===== src/rtl/tiny8_mem_arbiter_pkg.sv =====
// Shared types for the tiny8 memory arbiter: word type, arbiter state and port id.
package tiny8_mem_arbiter_pkg;

   typedef logic [7:0] tiny8_word;
   typedef logic       arb_port_t;

   typedef enum logic [1:0] {
      ARB_IDLE,
      ARB_ACCESS,
      ARB_DONE
   } arb_state_t;

endpackage


===== src/rtl/tiny8_rr_select.sv =====
// Two-way round-robin pick: a lone requester wins, a tie goes to the port that was not served last.
module tiny8_rr_select
   import tiny8_mem_arbiter_pkg::*;
(
   input  logic [1:0] req_i,
   input  arb_port_t  last_i,
   output arb_port_t  grant_o,
   output logic       valid_o
);

   always_comb begin
      valid_o = |req_i;
      grant_o = 1'b0;
      if (&req_i) begin
         grant_o = ~last_i;
      end else if (req_i[1]) begin
         grant_o = 1'b1;
      end
   end

endmodule


===== src/rtl/tiny8_mem_arbiter.sv =====
// Shares one tiny8 memory port between fetch (p0) and load/store (p1); one access in flight,
// round-robin on ties, memory-side signals come from registered copies so port inputs may move.
module tiny8_mem_arbiter
   import tiny8_mem_arbiter_pkg::*;
#(
   parameter int TIMEOUT    = 15,
   parameter int RESET_PRIO = 0
) (
   input  logic      clk,
   input  logic      rst_n,
   input  logic      p0_read,
   input  logic      p0_write,
   input  tiny8_word p0_address,
   input  tiny8_word p0_wdata,
   output logic      p0_resp,
   output tiny8_word p0_rdata,
   input  logic      p1_read,
   input  logic      p1_write,
   input  tiny8_word p1_address,
   input  tiny8_word p1_wdata,
   output logic      p1_resp,
   output tiny8_word p1_rdata,
   output logic      mem_read,
   output logic      mem_write,
   output tiny8_word mem_address,
   output tiny8_word mem_wdata,
   input  logic      mem_resp,
   input  tiny8_word mem_rdata,
   output logic      timeout_err
);

   localparam int        TW       = $clog2(TIMEOUT + 1);
   localparam arb_port_t LAST_RST = (RESET_PRIO == 0) ? 1'b1 : 1'b0;

   arb_state_t    state_q, state_d;
   arb_port_t     grant_q, grant_d;
   arb_port_t     last_q, last_d;
   logic          wr_q, wr_d;
   tiny8_word     addr_q, addr_d;
   tiny8_word     wdata_q, wdata_d;
   tiny8_word     rdata_q, rdata_d;
   logic [TW-1:0] timer_q, timer_d;
   logic          terr_q, terr_d;

   logic [1:0]    req;
   arb_port_t     sel_grant;
   logic          sel_valid;

   assign req = {p1_read | p1_write, p0_read | p0_write};

   tiny8_rr_select u_rr_select (
      .req_i   (req),
      .last_i  (last_q),
      .grant_o (sel_grant),
      .valid_o (sel_valid)
   );

   always_comb begin
      state_d = state_q;
      grant_d = grant_q;
      last_d  = last_q;
      wr_d    = wr_q;
      addr_d  = addr_q;
      wdata_d = wdata_q;
      rdata_d = rdata_q;
      timer_d = timer_q;
      terr_d  = terr_q;
      case (state_q)
         ARB_IDLE: begin
            if (sel_valid) begin
               grant_d = sel_grant;
               // Write wins when a master raises read and write together.
               wr_d    = sel_grant ? p1_write   : p0_write;
               addr_d  = sel_grant ? p1_address : p0_address;
               wdata_d = sel_grant ? p1_wdata   : p0_wdata;
               timer_d = '0;
               state_d = ARB_ACCESS;
            end
         end
         ARB_ACCESS: begin
            if (mem_resp) begin
               rdata_d = wr_q ? '0 : mem_rdata;
               state_d = ARB_DONE;
            end else if (timer_q == TW'(TIMEOUT)) begin
               rdata_d = '0;
               terr_d  = 1'b1;
               state_d = ARB_DONE;
            end else begin
               timer_d = timer_q + 1'b1;
            end
         end
         ARB_DONE: begin
            last_d  = grant_q;
            state_d = ARB_IDLE;
         end
         default: state_d = ARB_IDLE;
      endcase
   end

   always_ff @(posedge clk or negedge rst_n) begin
      if (!rst_n) begin
         state_q <= ARB_IDLE;
         grant_q <= 1'b0;
         last_q  <= LAST_RST;
         wr_q    <= 1'b0;
         addr_q  <= '0;
         wdata_q <= '0;
         rdata_q <= '0;
         timer_q <= '0;
         terr_q  <= 1'b0;
      end else begin
         state_q <= state_d;
         grant_q <= grant_d;
         last_q  <= last_d;
         wr_q    <= wr_d;
         addr_q  <= addr_d;
         wdata_q <= wdata_d;
         rdata_q <= rdata_d;
         timer_q <= timer_d;
         terr_q  <= terr_d;
      end
   end

   assign mem_read    = (state_q == ARB_ACCESS) && !wr_q;
   assign mem_write   = (state_q == ARB_ACCESS) &&  wr_q;
   assign mem_address = (state_q == ARB_ACCESS) ? addr_q  : '0;
   assign mem_wdata   = (state_q == ARB_ACCESS) ? wdata_q : '0;

   assign p0_resp     = (state_q == ARB_DONE) && (grant_q == 1'b0);
   assign p1_resp     = (state_q == ARB_DONE) && (grant_q == 1'b1);
   assign p0_rdata    = p0_resp ? rdata_q : '0;
   assign p1_rdata    = p1_resp ? rdata_q : '0;
   assign timeout_err = terr_q;

endmodule


===== config.mk =====
export PLATFORM = ihp-sg13g2
export DESIGN_NAME = tiny8_mem_arbiter
export DESIGN_NICKNAME = d
export VERILOG_FILES = /design/src/rtl/tiny8_mem_arbiter_pkg.sv /design/src/rtl/tiny8_rr_select.sv /design/src/rtl/tiny8_mem_arbiter.sv
export SDC_FILE = /design/constraint.sdc
export NUM_CORES = 1
export LEC_CHECK = 0
export BUFFER_PORTS_ARGS = -buffer_cell sg13g2_buf_2
export CORE_ASPECT_RATIO = 0.6
export CORE_MARGIN = 20
export CORE_UTILIZATION = 25
export DETAILED_ROUTE_END_ITERATION = 12
export GPL_TIMING_DRIVEN = 0
export SLEW_MARGIN = 20
export SYNTH_ARGS = -nofsm -noshare
export SYNTH_HDL_FRONTEND = slang
export SYNTH_HIERARCHICAL = 1
export SYNTH_SLANG_ARGS = --single-unit

===== constraint.sdc =====
create_clock -name clk -period 1.32 [get_ports clk]
set_clock_uncertainty 0.15 [all_clocks]
set_input_delay 0.264 -clock clk [delete_from_list [all_inputs] [get_ports clk]]
set_output_delay 0.264 -clock clk [all_outputs]
set_load 0.005 [all_outputs]

==> results.py, run 1 <==
metrics = {
    "outcome": {
        "outcome": "completed",
    },
    "placement": {
        "post-place-cells": 280,
        "postPlaceCellArea_um2": 4280,
        "place.port_buffers": 83,
        "place_hpwl_um": 7460,
        "place_congestion": 0.567,
    },
    "cts": {
        "tritoncts": "done",
        "htree_levels": 3,
        "cts_made_buffers": 9,
        "cts_buffer_depth": 2,
        "worst_setup_hold_path_clk_slew_ns": 0.03,
        "cts_hold_repair.buffers": 0,
        "cts_sinks": 34,
        "clk_latency_ns": 0.17,
        "clk_root_buffer_cell": "buf_8",
    },
    "finish": {
        "mostFrequentLayoutCell": "buf_2",
        "total_non_filler_cell_area_in_the_finished_layout_um2": 4970,
        "post_route_cells_drive_above_1_share_pct": 42.9,
        "n_antenna_cell": 0,
        "finalNetCount": 351,
        "areaGrowthSynthToFinish_pct": 46.6,
        "most-common-layout-cells": "buf_2, mux2_1, dfrbpq_1",
        "final_standard_cell_utilization_of_the_core_pct": 38.2,
        "post_layout_nonfiller_instances": 308,
    },
    "sta": {
        "final-max-slew-violation-count": 0,
        "setup_violations": 0,
        "drv_fanout": 0,
        "worst_pin_slew_ns": 0.246,
        "fin_worst_hold_slack_ns": 0.125,
        "max-slew-margin-rel_pct": 90.2,
        "final_report_hold_violation_count": 0,
        "post-route-min-period_ns": 1.30,
        "max_clock_freq_mhz": 767,
        "fin_setup_tns_ns": 0,
        "setup_repair_after_global_routing_missed_its_margin": "true",
        "min_period_over_period_pct": 98.7,
    },
    "floorplan": {
        "floorplan.die_area_um2": 24800,
        "start_util_pct": 26.0,
        "die-width_um": 190,
        "tap-cell-count": 0,
        "die_y_um": 130,
        "num_io_pins": 84,
        "core_um2": 13000,
        "fp-row-count": 23,
    },
    "logic_synthesis": {
        "syn_area_um2": 3390,
        "post_synth_inst_count": 178,
        "ys_warn_count": 4,
        "synth_seq_cells": 34,
        "synth.yosys.seq_area_share_pct": 49.1,
        "syn_avg_cell_area_um2": 19.1,
        "net_count_of_the_mapped_netlist": 225,
        "synth.lib_cells_used.distinct": 27,
    },
    "worst_setup_path": {
        "slowest_stage": "dfrbpq_2",
        "reg2reg_setup_slack_ns": 0.09,
        "timing.critical_path.cells": "nor2b_2 > buf_8 > buf_16 > buf_16 > and2_1 > buf_2",
        "crit_path_end_kind": "output port",
        "timing.critical_path.fanout_max": 7,
        "category_of_the_critical_setup_timing_path": "register to output port",
        "start_kind": "register",
        "crit_path_max_incr_delay_ns": 0.19,
        "arrival_ns": 0.89,
        "cp_data_required_time_ns": 0.91,
        "worst_path_most_repeated_cell": "buf_16",
    },
    "detailed_routing": {
        "detailroute.via_count": 1693,
        "route.metal4.wl_um": 48,
        "drt_iter0_markers": 48,
        "avgRoutedWirePerCell_um": 30.8,
        "first_pass_iters": 4,
        "detail_route.wirelength.metal2_um": 4840,
        "route.detailed.drc": 0,
        "antenna_violating_nets_post_route": 0,
        "wl_metal3_um": 4610,
        "drt-vias-per-instance": 5.50,
        "detail_route.wirelength_um": 9500,
    },
    "global_route": {
        "pin_count_of_the_biggest_net_entering_global_routing": 9,
        "grt_pass1_wl_um": 13900,
        "grt_remaining_overflow": 0,
        "grt_antenna_before_repair": 0,
        "globalRouteTotalUtil_pct": 5.12,
        "first_global_vias": 1828,
    },
    "flow_run": {
        "max_cap_viols": 0,
    },
    "pwr": {
        "max-vdd-ir-drop_mv": 9.47,
        "power_density_nw_per_um2": 1050,
        "lkg_pwr_nw": 536,
    },
    "min_path": {
        "min-delay-path-class": "input port to register",
    },
}
## path summary, 6_finish.rpt
check                                   startpoint                       to  depth (start not counted)
max in group asynchronous                    rst_n   rdata_q[1]$_DFFE_PN0P_                          3
max reg2reg                 state_q[1]$_DFFE_PN0P_         wr_q$_DFFE_PN0P_                          6
min                                   mem_rdata[4]   rdata_q[4]$_DFFE_PN0P_                          3
max                         state_q[0]$_DFFE_PN0P_           mem_address[7]                          6
min in group asynchronous                    rst_n    addr_q[7]$_DFFE_PN0P_                          2
min reg2reg                timeout_err$_DFFE_PN0P_  timeout_err$_DFFE_PN0P_                          1
## cells by family (layout without fill, tap and decap cells)
| logic type | count (synthesis) | in the layout | synth area share [%] |
|---|---|---|---|
| simple gates | 67 | 67 | 19.4 |
| mux | 36 | 36 | 19.3 |
| flops | 34 | 34 | 49.1 |
| buf+inv | 26 | 156 | 7.81 |
| compound gates | 15 | 15 | 4.44 |
## synthesized netlist by cell type
| master | count | share of area (%) |
|---|---|---|
| a21oi_2 | 1 | 0.43 |
| dfrbpq_1 | 34 | 49 |
| nor2b_2 | 1 | 0.37 |
| nand4_1 | 10 | 3.2 |
| buf_2 | 3 | 0.80 |
| nand2_1 | 3 | 0.64 |
| nor3_2 | 1 | 0.48 |
| nor2_1 | 4 | 0.86 |
| a21oi_1 | 4 | 1.1 |
| mux2_1 | 36 | 19 |
| nor4_2 | 1 | 0.64 |
| and2_1 | 16 | 4.3 |
| buf_1 | 2 | 0.43 |
| nor3_1 | 17 | 4.5 |
| nor2_2 | 1 | 0.32 |
| or2_1 | 4 | 1.1 |
| nand2b_2 | 1 | 0.43 |
| nand2b_1 | 3 | 0.80 |
| inv_1 | 15 | 2.4 |
| and2_2 | 1 | 0.32 |
| and4_1 | 2 | 0.86 |
| buf_8 | 6 | 4.2 |
| nor2b_1 | 1 | 0.27 |
| nand3_1 | 1 | 0.27 |
| o21ai_1 | 8 | 2.1 |
| a221oi_1 | 1 | 0.43 |
| a21o_1 | 1 | 0.37 |
## worst max-delay path, delay by kind of cell (launching register included)
family / cells / cell delay [ns]
buffers and inverters: 4 / 0.31
DFF: 1 / 0.19
and+or+nand+nor: 2 / 0.22
## layer usage
metal / track usage (%) / vias to the layer above / part of all wire, %
Metal1: - / 902 / -
Metal2: 11.6 / 781 / 51
Metal3: 9.09 / 10 / 49
Metal4: 0 / 0 / 0.51
Metal5: 0 / - / 0
## state kept, by name (all words and copies together), names as in the netlist
name / count
wr_q: 1
wdata_q: 8
last_q: 1
rdata_q: 8
timer_q: 4
state_q: 2
addr_q: 8
timeout_err: 1
grant_q: 1
## report_power, final
part           internal (W)  switching (W)
registers           0.00204       0.000139
logic               0.00131       0.000911
clock network      0.000514       0.000316
## layout make-up
class,count,area [um2]
Fill cell,856,8050
Sequential cell,34,1670
Multi-Input combinational cell,118,1540
Timing Repair Buffer,117,1190
Buffer,9,245
Clock buffer,9,212
Inverter,15,81.6
Clock inverter,6,32.7
## timing repair
action,in CTS,in global routing
hold endpoints to repair,0,0
gates resized for setup,41,8
endpoints found under the setup margin,51,32
pin swaps,2,2
setup buffers,12,5
## metrics by stage
step | total power (W) | worst slack [ns]
2_1_floorplan | 0.00328 | 0.131
3_3_place_gp | 0.00382 | -0.0181
3_5_place_dp | 0.00395 | -0.650
4_1_cts | 0.00524 | -0.0424
5_1_grt | 0.00550 | -0.0433
6_report | 0.00523 | 0.0168
(Power assumes the default switching activity.)
==> run 2: changes to the inputs <==
- SYNTH_HIERARCHICAL: 1 -> unset
==> run 2 against run 1 <==
Via count down 9.7%. Non-clock buffer count down 15. Area after synthesis down 1.7%. First-iteration DRC count is 50% lower. Critical path depth up 1. The run now ends with setup timing unresolved. Utilization decreased by 0.78 points.
==> results.py, run 2 <==
metrics = {
    "placement": {
        "place.port_buffers": 83,
        "place_hpwl_um": 6780,
        "post-place-cells": 273,
        "postPlaceCellArea_um2": 4180,
        "place_congestion": 0.571,
    },
    "worst_setup_path": {
        "reg2reg_to": "addr_q[2]$_DFFE_PN0P_",
        "reg2reg_setup_slack_ns": 0.10,
        "arrival_ns": 0.93,
        "worst_reg2reg_path_startpoint": "last_q$_DFFE_PN1P_",
        "worst_setup_path_startpoint": "state_q[0]$_DFFE_PN0P_",
        "timing.critical_path.cells": "nor2b_2 > buf_2 > buf_8 > buf_16 > buf_16 > and2_1 > buf_2",
        "cp_data_required_time_ns": 0.91,
        "category_of_the_critical_setup_timing_path": "register to output port",
        "timing.critical_path.fanout_max": 8,
        "slowest_stage": "dfrbpq_2",
        "crit_path_max_incr_delay_ns": 0.19,
        "worst-r2r-cell-count": 6,
        "crit_path_end_kind": "output port",
        "start_kind": "register",
    },
    "flow_run": {
        "max_cap_viols": 0,
    },
    "detailed_routing": {
        "avgRoutedWirePerCell_um": 28.0,
        "drt-vias-per-instance": 5.16,
        "route.detailed.drc": 0,
        "antenna_violating_nets_post_route": 0,
        "detailroute.via_count": 1528,
        "drt_iter0_markers": 24,
        "detail_route.wirelength_um": 8300,
        "first_pass_iters": 4,
    },
    "cts": {
        "worst_setup_hold_path_clk_slew_ns": 0.03,
        "cts_made_buffers": 9,
        "cts_buffer_depth": 2,
        "htree_levels": 3,
        "clk_root_buffer_cell": "buf_8",
        "cts_hold_repair.buffers": 0,
        "clk_latency_ns": 0.17,
        "cts_sinks": 34,
        "tritoncts": "done",
    },
    "sta": {
        "drv_fanout": 0,
        "setup_violations": 14,
        "final_report_hold_violation_count": 0,
        "max_clock_freq_mhz": 745,
        "post-route-min-period_ns": 1.34,
        "post-route-worst-setup-slack_ns": -0.0216,
        "worst_pin_slew_ns": 0.262,
        "max-slew-margin-rel_pct": 89.5,
        "min_period_over_period_pct": 102,
        "setup_repair_after_global_routing_missed_its_margin": "true",
        "final-max-slew-violation-count": 0,
    },
    "global_route": {
        "pin_count_of_the_biggest_net_entering_global_routing": 9,
        "grt_antenna_before_repair": 0,
        "globalRouteTotalUtil_pct": 4.79,
        "grt_remaining_overflow": 0,
        "grt_pass1_wl_um": 12400,
        "first_global_vias": 1772,
    },
    "finish": {
        "fill_cells": 811,
        "total_non_filler_cell_area_in_the_finished_layout_um2": 4630,
        "layout_top_registers": "addr_q: 8 flops, rdata_q: 8 flops, wdata_q: 8 flops",
        "mostFrequentLayoutCell": "buf_2",
        "post_route_cells_drive_above_1_share_pct": 42.2,
        "n_antenna_cell": 0,
        "finalNetCount": 339,
        "areaGrowthSynthToFinish_pct": 38.8,
        "most-common-layout-cells": "buf_2, and2_1, dfrbpq_1",
        "post_layout_nonfiller_instances": 296,
    },
    "logic_synthesis": {
        "largest_cells_by_area_after_synthesis": "dfrbpq_1, mux2_1, and2_1",
        "syn_avg_cell_area_um2": 18.8,
        "synth.yosys.seq_area_share_pct": 49.9,
        "yosysTopAreaCell": "dfrbpq_1",
        "synthMostInstantiatedCell": "and2_1",
        "synth_seq_cells": 34,
        "post_synth_inst_count": 177,
        "ys_warn_count": 1,
        "synth.top_cells.by_count": "and2_1, dfrbpq_1, mux2_1",
        "syn_area_um2": 3330,
        "net_count_of_the_mapped_netlist": 224,
        "synth.lib_cells_used.distinct": 25,
        "synth-main-ff-cell": "dfrbpq_1",
        "synth_top_cell_area_share_pct": 49.9,
    },
    "pwr": {
        "total_switching_power_w": 0.00110,
        "power_report.internal_total_w": 0.00363,
        "lkg_pwr_nw": 514,
        "power.sequential.fraction_pct": 47.0,
        "power_switching_share_pct": 23.3,
        "power_density_nw_per_um2": 1020,
        "p_comb_share_pct": 35.8,
        "clockPowerShare_pct": 17.2,
        "max-vdd-ir-drop_mv": 32.1,
    },
    "floorplan": {
        "die_y_um": 129,
        "start_util_pct": 27.0,
        "fp-row-count": 22,
        "core_um2": 12400,
        "tap-cell-count": 0,
        "die-width_um": 189,
        "floorplan.die_area_um2": 24500,
        "num_io_pins": 84,
    },
    "min_path": {
        "whs_path_depth": 3,
        "min-delay-path-class": "input port to register",
        "hold-path-endpoint": "rdata_q[5]$_DFFE_PN0P_",
        "hold_start": "mem_rdata[5]",
    },
    "outcome": {
        "failing_checks": "setup timing",
        "outcome": "finished with violations",
    },
}
run 2: cell count changes after synthesis, sizes merged, moves of 2 or more:
cell | before | now
a21o | 1 | 3
a21oi | 5 | 3
and2 | 17 | 35
buf | 11 | 7
inv | 15 | 13
mux2 | 36 | 33
nand2 | 3 | 13
nand4 | 10 | 2
nor2 | 5 | 3
nor3 | 18 | 4
o21ai | 8 | 16
or2 | 4 | 1
run 2: worst max-delay path, delay by kind of cell (launching register included):
| kind | cells | cell delay [ns] |
|---|---|---|
| flip-flops | 1 | 0.19 |
| buffers and inverters | 5 | 0.37 |
| AND/OR/NAND/NOR | 2 | 0.20 |
run 2: worst max path at each step:
stage                                        to  cells after the start
final                              mem_wdata[4]                      7
after floorplan           addr_q[0]$_DFFE_PN0P_                      6
after detailed placement  addr_q[2]$_DFFE_PN0P_                      8
after global routing               mem_wdata[4]                      7
after CTS                          mem_wdata[4]                      7
after global placement             mem_wdata[0]                      5
run 2: metal layers:
layer   track usage [%]  vias up  wire length, um
Metal5                0        -                0
Metal4                0        0                0
Metal3             9.39        0             4460
Metal2             9.76      674             3840
Metal1                -      854                -
run 2: cell families after synthesis:
logic type             share of synthesized area (%)
muxes                                           18.3
AOI/OAI and AO/OA                               6.47
and+or+nand+nor                                 19.2
buffers and inverters                           6.09
DFF                                             49.9
run 2: power by group through the flow:
stage,sequential (W),combinational (W),clock (W)
floorplan,0.00217,0.000972,0
global placement,0.00222,0.00141,0
detailed placement,0.00223,0.00148,0
CTS,0.00223,0.00171,0.000835
global route,0.00227,0.00186,0.000876
finish,0.00223,0.00169,0.000816
run 2: area by class of cell:
cell class	instances	area [um2]	share of cell area (%)
Sequential cell	34	1670	36.1
Multi-Input combinational cell	123	1470	31.7
Timing Repair Buffer	104	1010	21.8
Clock buffer	9	212	4.59
Buffer	7	169	3.65
Inverter	13	70.8	1.53
Clock inverter	6	32.7	0.706
run 2: metrics by stage:
| step | worst slack [ns] | hold WS (ns) | power (W) | util (%) | setup TNS [ns] |
|---|---|---|---|---|---|
| 2_1_floorplan | 0.183 | 0.120 | 0.00315 | - | 0 |
| 3_3_place_gp | 0.0116 | 0.126 | 0.00364 | 33.0 | 0 |
| 3_5_place_dp | -0.408 | 0.130 | 0.00372 | 33.8 | -6.20 |
| 4_1_cts | -0.0493 | 0.106 | 0.00477 | 37.2 | -0.477 |
| 5_1_grt | -0.0837 | 0.105 | 0.00501 | 37.4 | -1.65 |
| 6_report | -0.0216 | 0.117 | 0.00474 | 37.4 | -0.155 |
run 2: what timing repair did:
item,in CTS,in global routing
setup endpoints to repair,39,40
pin swaps,2,0
gates resized for setup,20,3
setup buffers,7,1
==> run 3: changes to the inputs <==
- CORE_MARGIN: 20 -> unset
==> run 3 against run 2 <==
Critical endpoint is now p1_rdata[3]. First-iteration DRC count rose by 25%. Critical path depth decreased by 1. Maximum frequency rose by 3.0%. The flow now finishes without violations.
==> results.py, run 3 (same netlist as run 2, synthesis figures left out) <==
metrics = {
    "outcome": {
        "outcome": "completed",
    },
    "placement": {
        "place_hpwl_um": 6800,
        "postPlaceCellArea_um2": 4180,
        "place.port_buffers": 83,
        "place_ws_ns": -0.427,
        "place_congestion": 0.557,
    },
    "finish": {
        "finalNetCount": 342,
        "layout_top_registers": "addr_q: 8 flops, rdata_q: 8 flops, wdata_q: 8 flops",
        "areaGrowthSynthToFinish_pct": 40.4,
        "multiInputGateArea_um2": 1470,
        "n_antenna_cell": 0,
        "most-common-layout-cells": "buf_2, and2_1, dfrbpq_1",
        "fill_cells": 859,
        "sequential_cell_area_um2": 1670,
        "total_non_filler_cell_area_in_the_finished_layout_um2": 4680,
        "mostFrequentLayoutCell": "buf_2",
        "post_route_cells_drive_above_1_share_pct": 41.8,
    },
    "cts": {
        "clk_root_buffer_cell": "buf_8",
        "htree_levels": 3,
        "tritoncts": "done",
        "worst_setup_hold_path_clk_slew_ns": 0.03,
        "cts_made_buffers": 9,
        "clk_latency_ns": 0.17,
        "cts_sinks": 34,
        "cts_buffer_depth": 2,
    },
    "sta": {
        "final_report_hold_violation_count": 0,
        "setup_violations": 0,
        "final-max-slew-violation-count": 0,
        "fin_worst_hold_slack_ns": 0.120,
        "max-slew-margin-rel_pct": 89.6,
        "max_clock_freq_mhz": 768,
        "post-route-worst-setup-slack_ns": 0.0181,
        "min_period_over_period_pct": 98.6,
        "setup_repair_after_global_routing_missed_its_margin": "true",
        "worst_pin_slew_ns": 0.262,
        "fin_setup_tns_ns": 0,
        "post-route-min-period_ns": 1.30,
        "drv_fanout": 0,
    },
    "min_path": {
        "hold-path-endpoint": "rdata_q[0]$_DFFE_PN0P_",
        "min-delay-path-class": "input port to register",
        "hold_start": "mem_rdata[0]",
        "whs_path_depth": 3,
    },
    "detailed_routing": {
        "drt-vias-per-instance": 5.17,
        "route.metal4.wl_um": 0,
        "detailroute.via_count": 1547,
        "first_pass_iters": 3,
        "antenna_violating_nets_post_route": 0,
        "route.detailed.drc": 0,
        "top_layer_used": "Metal3",
        "avgRoutedWirePerCell_um": 27.7,
        "detail_route.wirelength.metal2_um": 3760,
        "drt_iter0_markers": 30,
        "detail_route.wirelength_um": 8290,
        "wl_metal3_um": 4530,
    },
    "global_route": {
        "grt_antenna_before_repair": 0,
        "globalRouteTotalUtil_pct": 5.05,
        "grt_pass1_wl_um": 12500,
        "pin_count_of_the_biggest_net_entering_global_routing": 9,
        "grt_remaining_overflow": 0,
        "first_global_vias": 1754,
    },
    "worst_setup_path": {
        "critical_path.n_buffers_inverters": 3,
        "slowest_stage": "dfrbpq_2",
        "category_of_the_critical_setup_timing_path": "register to output port",
        "reg2reg_to": "wdata_q[6]$_DFFE_PN0P_",
        "timing.critical_path.cells": "nand2b_1 > buf_1 > nor2_2 > buf_8 > and2_1 > buf_2",
        "reg2reg_setup_slack_ns": 0.09,
        "crit_path_max_incr_delay_ns": 0.18,
        "timing.critical_path.fanout_max": 8,
        "start_kind": "register",
        "timing.critical_path.max_delay_family": "simple AND/OR/NAND/NOR gates",
        "worst-r2r-cell-count": 7,
        "worst_setup_path_startpoint": "state_q[0]$_DFFE_PN0P_",
        "worst_reg2reg_path_startpoint": "state_q[0]$_DFFE_PN0P_",
        "arrival_ns": 0.89,
        "cp_data_required_time_ns": 0.91,
        "crit_path_end_kind": "output port",
    },
    "pwr": {
        "total_switching_power_w": 0.00113,
        "clockPowerShare_pct": 16.9,
        "power_density_nw_per_um2": 1020,
        "lkg_pwr_nw": 546,
        "power_report.internal_total_w": 0.00367,
        "totalPowerFinal_w": 0.00480,
        "power_switching_share_pct": 23.6,
        "max-vdd-ir-drop_mv": 11.7,
        "power.sequential.fraction_pct": 46.4,
        "p_comb_share_pct": 36.7,
    },
    "floorplan": {
        "floorplan.die_area_um2": 22900,
        "core_um2": 12900,
        "die-width_um": 184,
        "die_y_um": 124,
        "tap-cell-count": 0,
        "start_util_pct": 25.8,
        "fp-row-count": 23,
        "num_io_pins": 84,
    },
    "flow_run": {
        "max_cap_viols": 0,
    },
}
[run 3: cell types whose count changed in the layout (fill, tap and decap cells not counted)]
cell,delta
buf_4,-2
buf_1,+3
buf_8,+3
buf_2,-1
[run 3: metrics by stage]
step | utilization [%] | cells
after floorplan | - | 177
after global placement | 31.6 | 260
after detailed placement | 32.3 | 273
after CTS | 36.1 | 296
after global routing | 36.2 | 299
final | 36.2 | 299
[run 3: worst max-delay path by stage]
stage,end,slack (ns),depth (start not counted)
global placement,mem_wdata[3],-0.006,5
detailed placement,addr_q[0]$_DFFE_PN0P_,-0.43,8
global route,p1_rdata[5],-0.06,6
finish,p1_rdata[3],0.02,6
CTS,mem_wdata[3],-0.05,7
floorplan,addr_q[0]$_DFFE_PN0P_,0.18,6
[run 3: metal layers]
metal | global-route usage [%] | vias up
Metal5 | 0 | -
Metal3 | 10.0 | 0
Metal4 | 0 | 0
Metal2 | 10.1 | 687
Metal1 | - | 860
[run 3: repair_timing]
item | 4_1_cts | 5_1_grt
gates cloned | 0 | 0
pin swaps | 3 | 5
endpoints found under the setup margin | 39 | 41
resized for setup | 25 | 5
setup buffers | 8 | 4
hold buffers | 0 | 0
[run 3: power groups by stage]
stage | combinational, W | clock (W) | sequential (W)
final | 0.00176 | 0.000813 | 0.00222
after global routing | 0.00194 | 0.000880 | 0.00227
after CTS | 0.00180 | 0.000840 | 0.00223
after detailed placement | 0.00150 | 0 | 0.00223
after global placement | 0.00142 | 0 | 0.00222
after floorplan | 0.000972 | 0 | 0.00217
[run 3: layout make-up]
cell class,instances,share of cell area (%)
Multi-Input combinational cell,123,31.3
Inverter,13,1.51
Timing Repair Buffer,107,22.4
Sequential cell,34,35.6
Clock inverter,6,0.697
Clock buffer,9,4.53
Buffer,7,3.91
[run 3: tightest hold or removal path, stage by stage]
cell and delay, ns:
buf_2 0.06, inv_1 0.03, o21ai_1 0.05
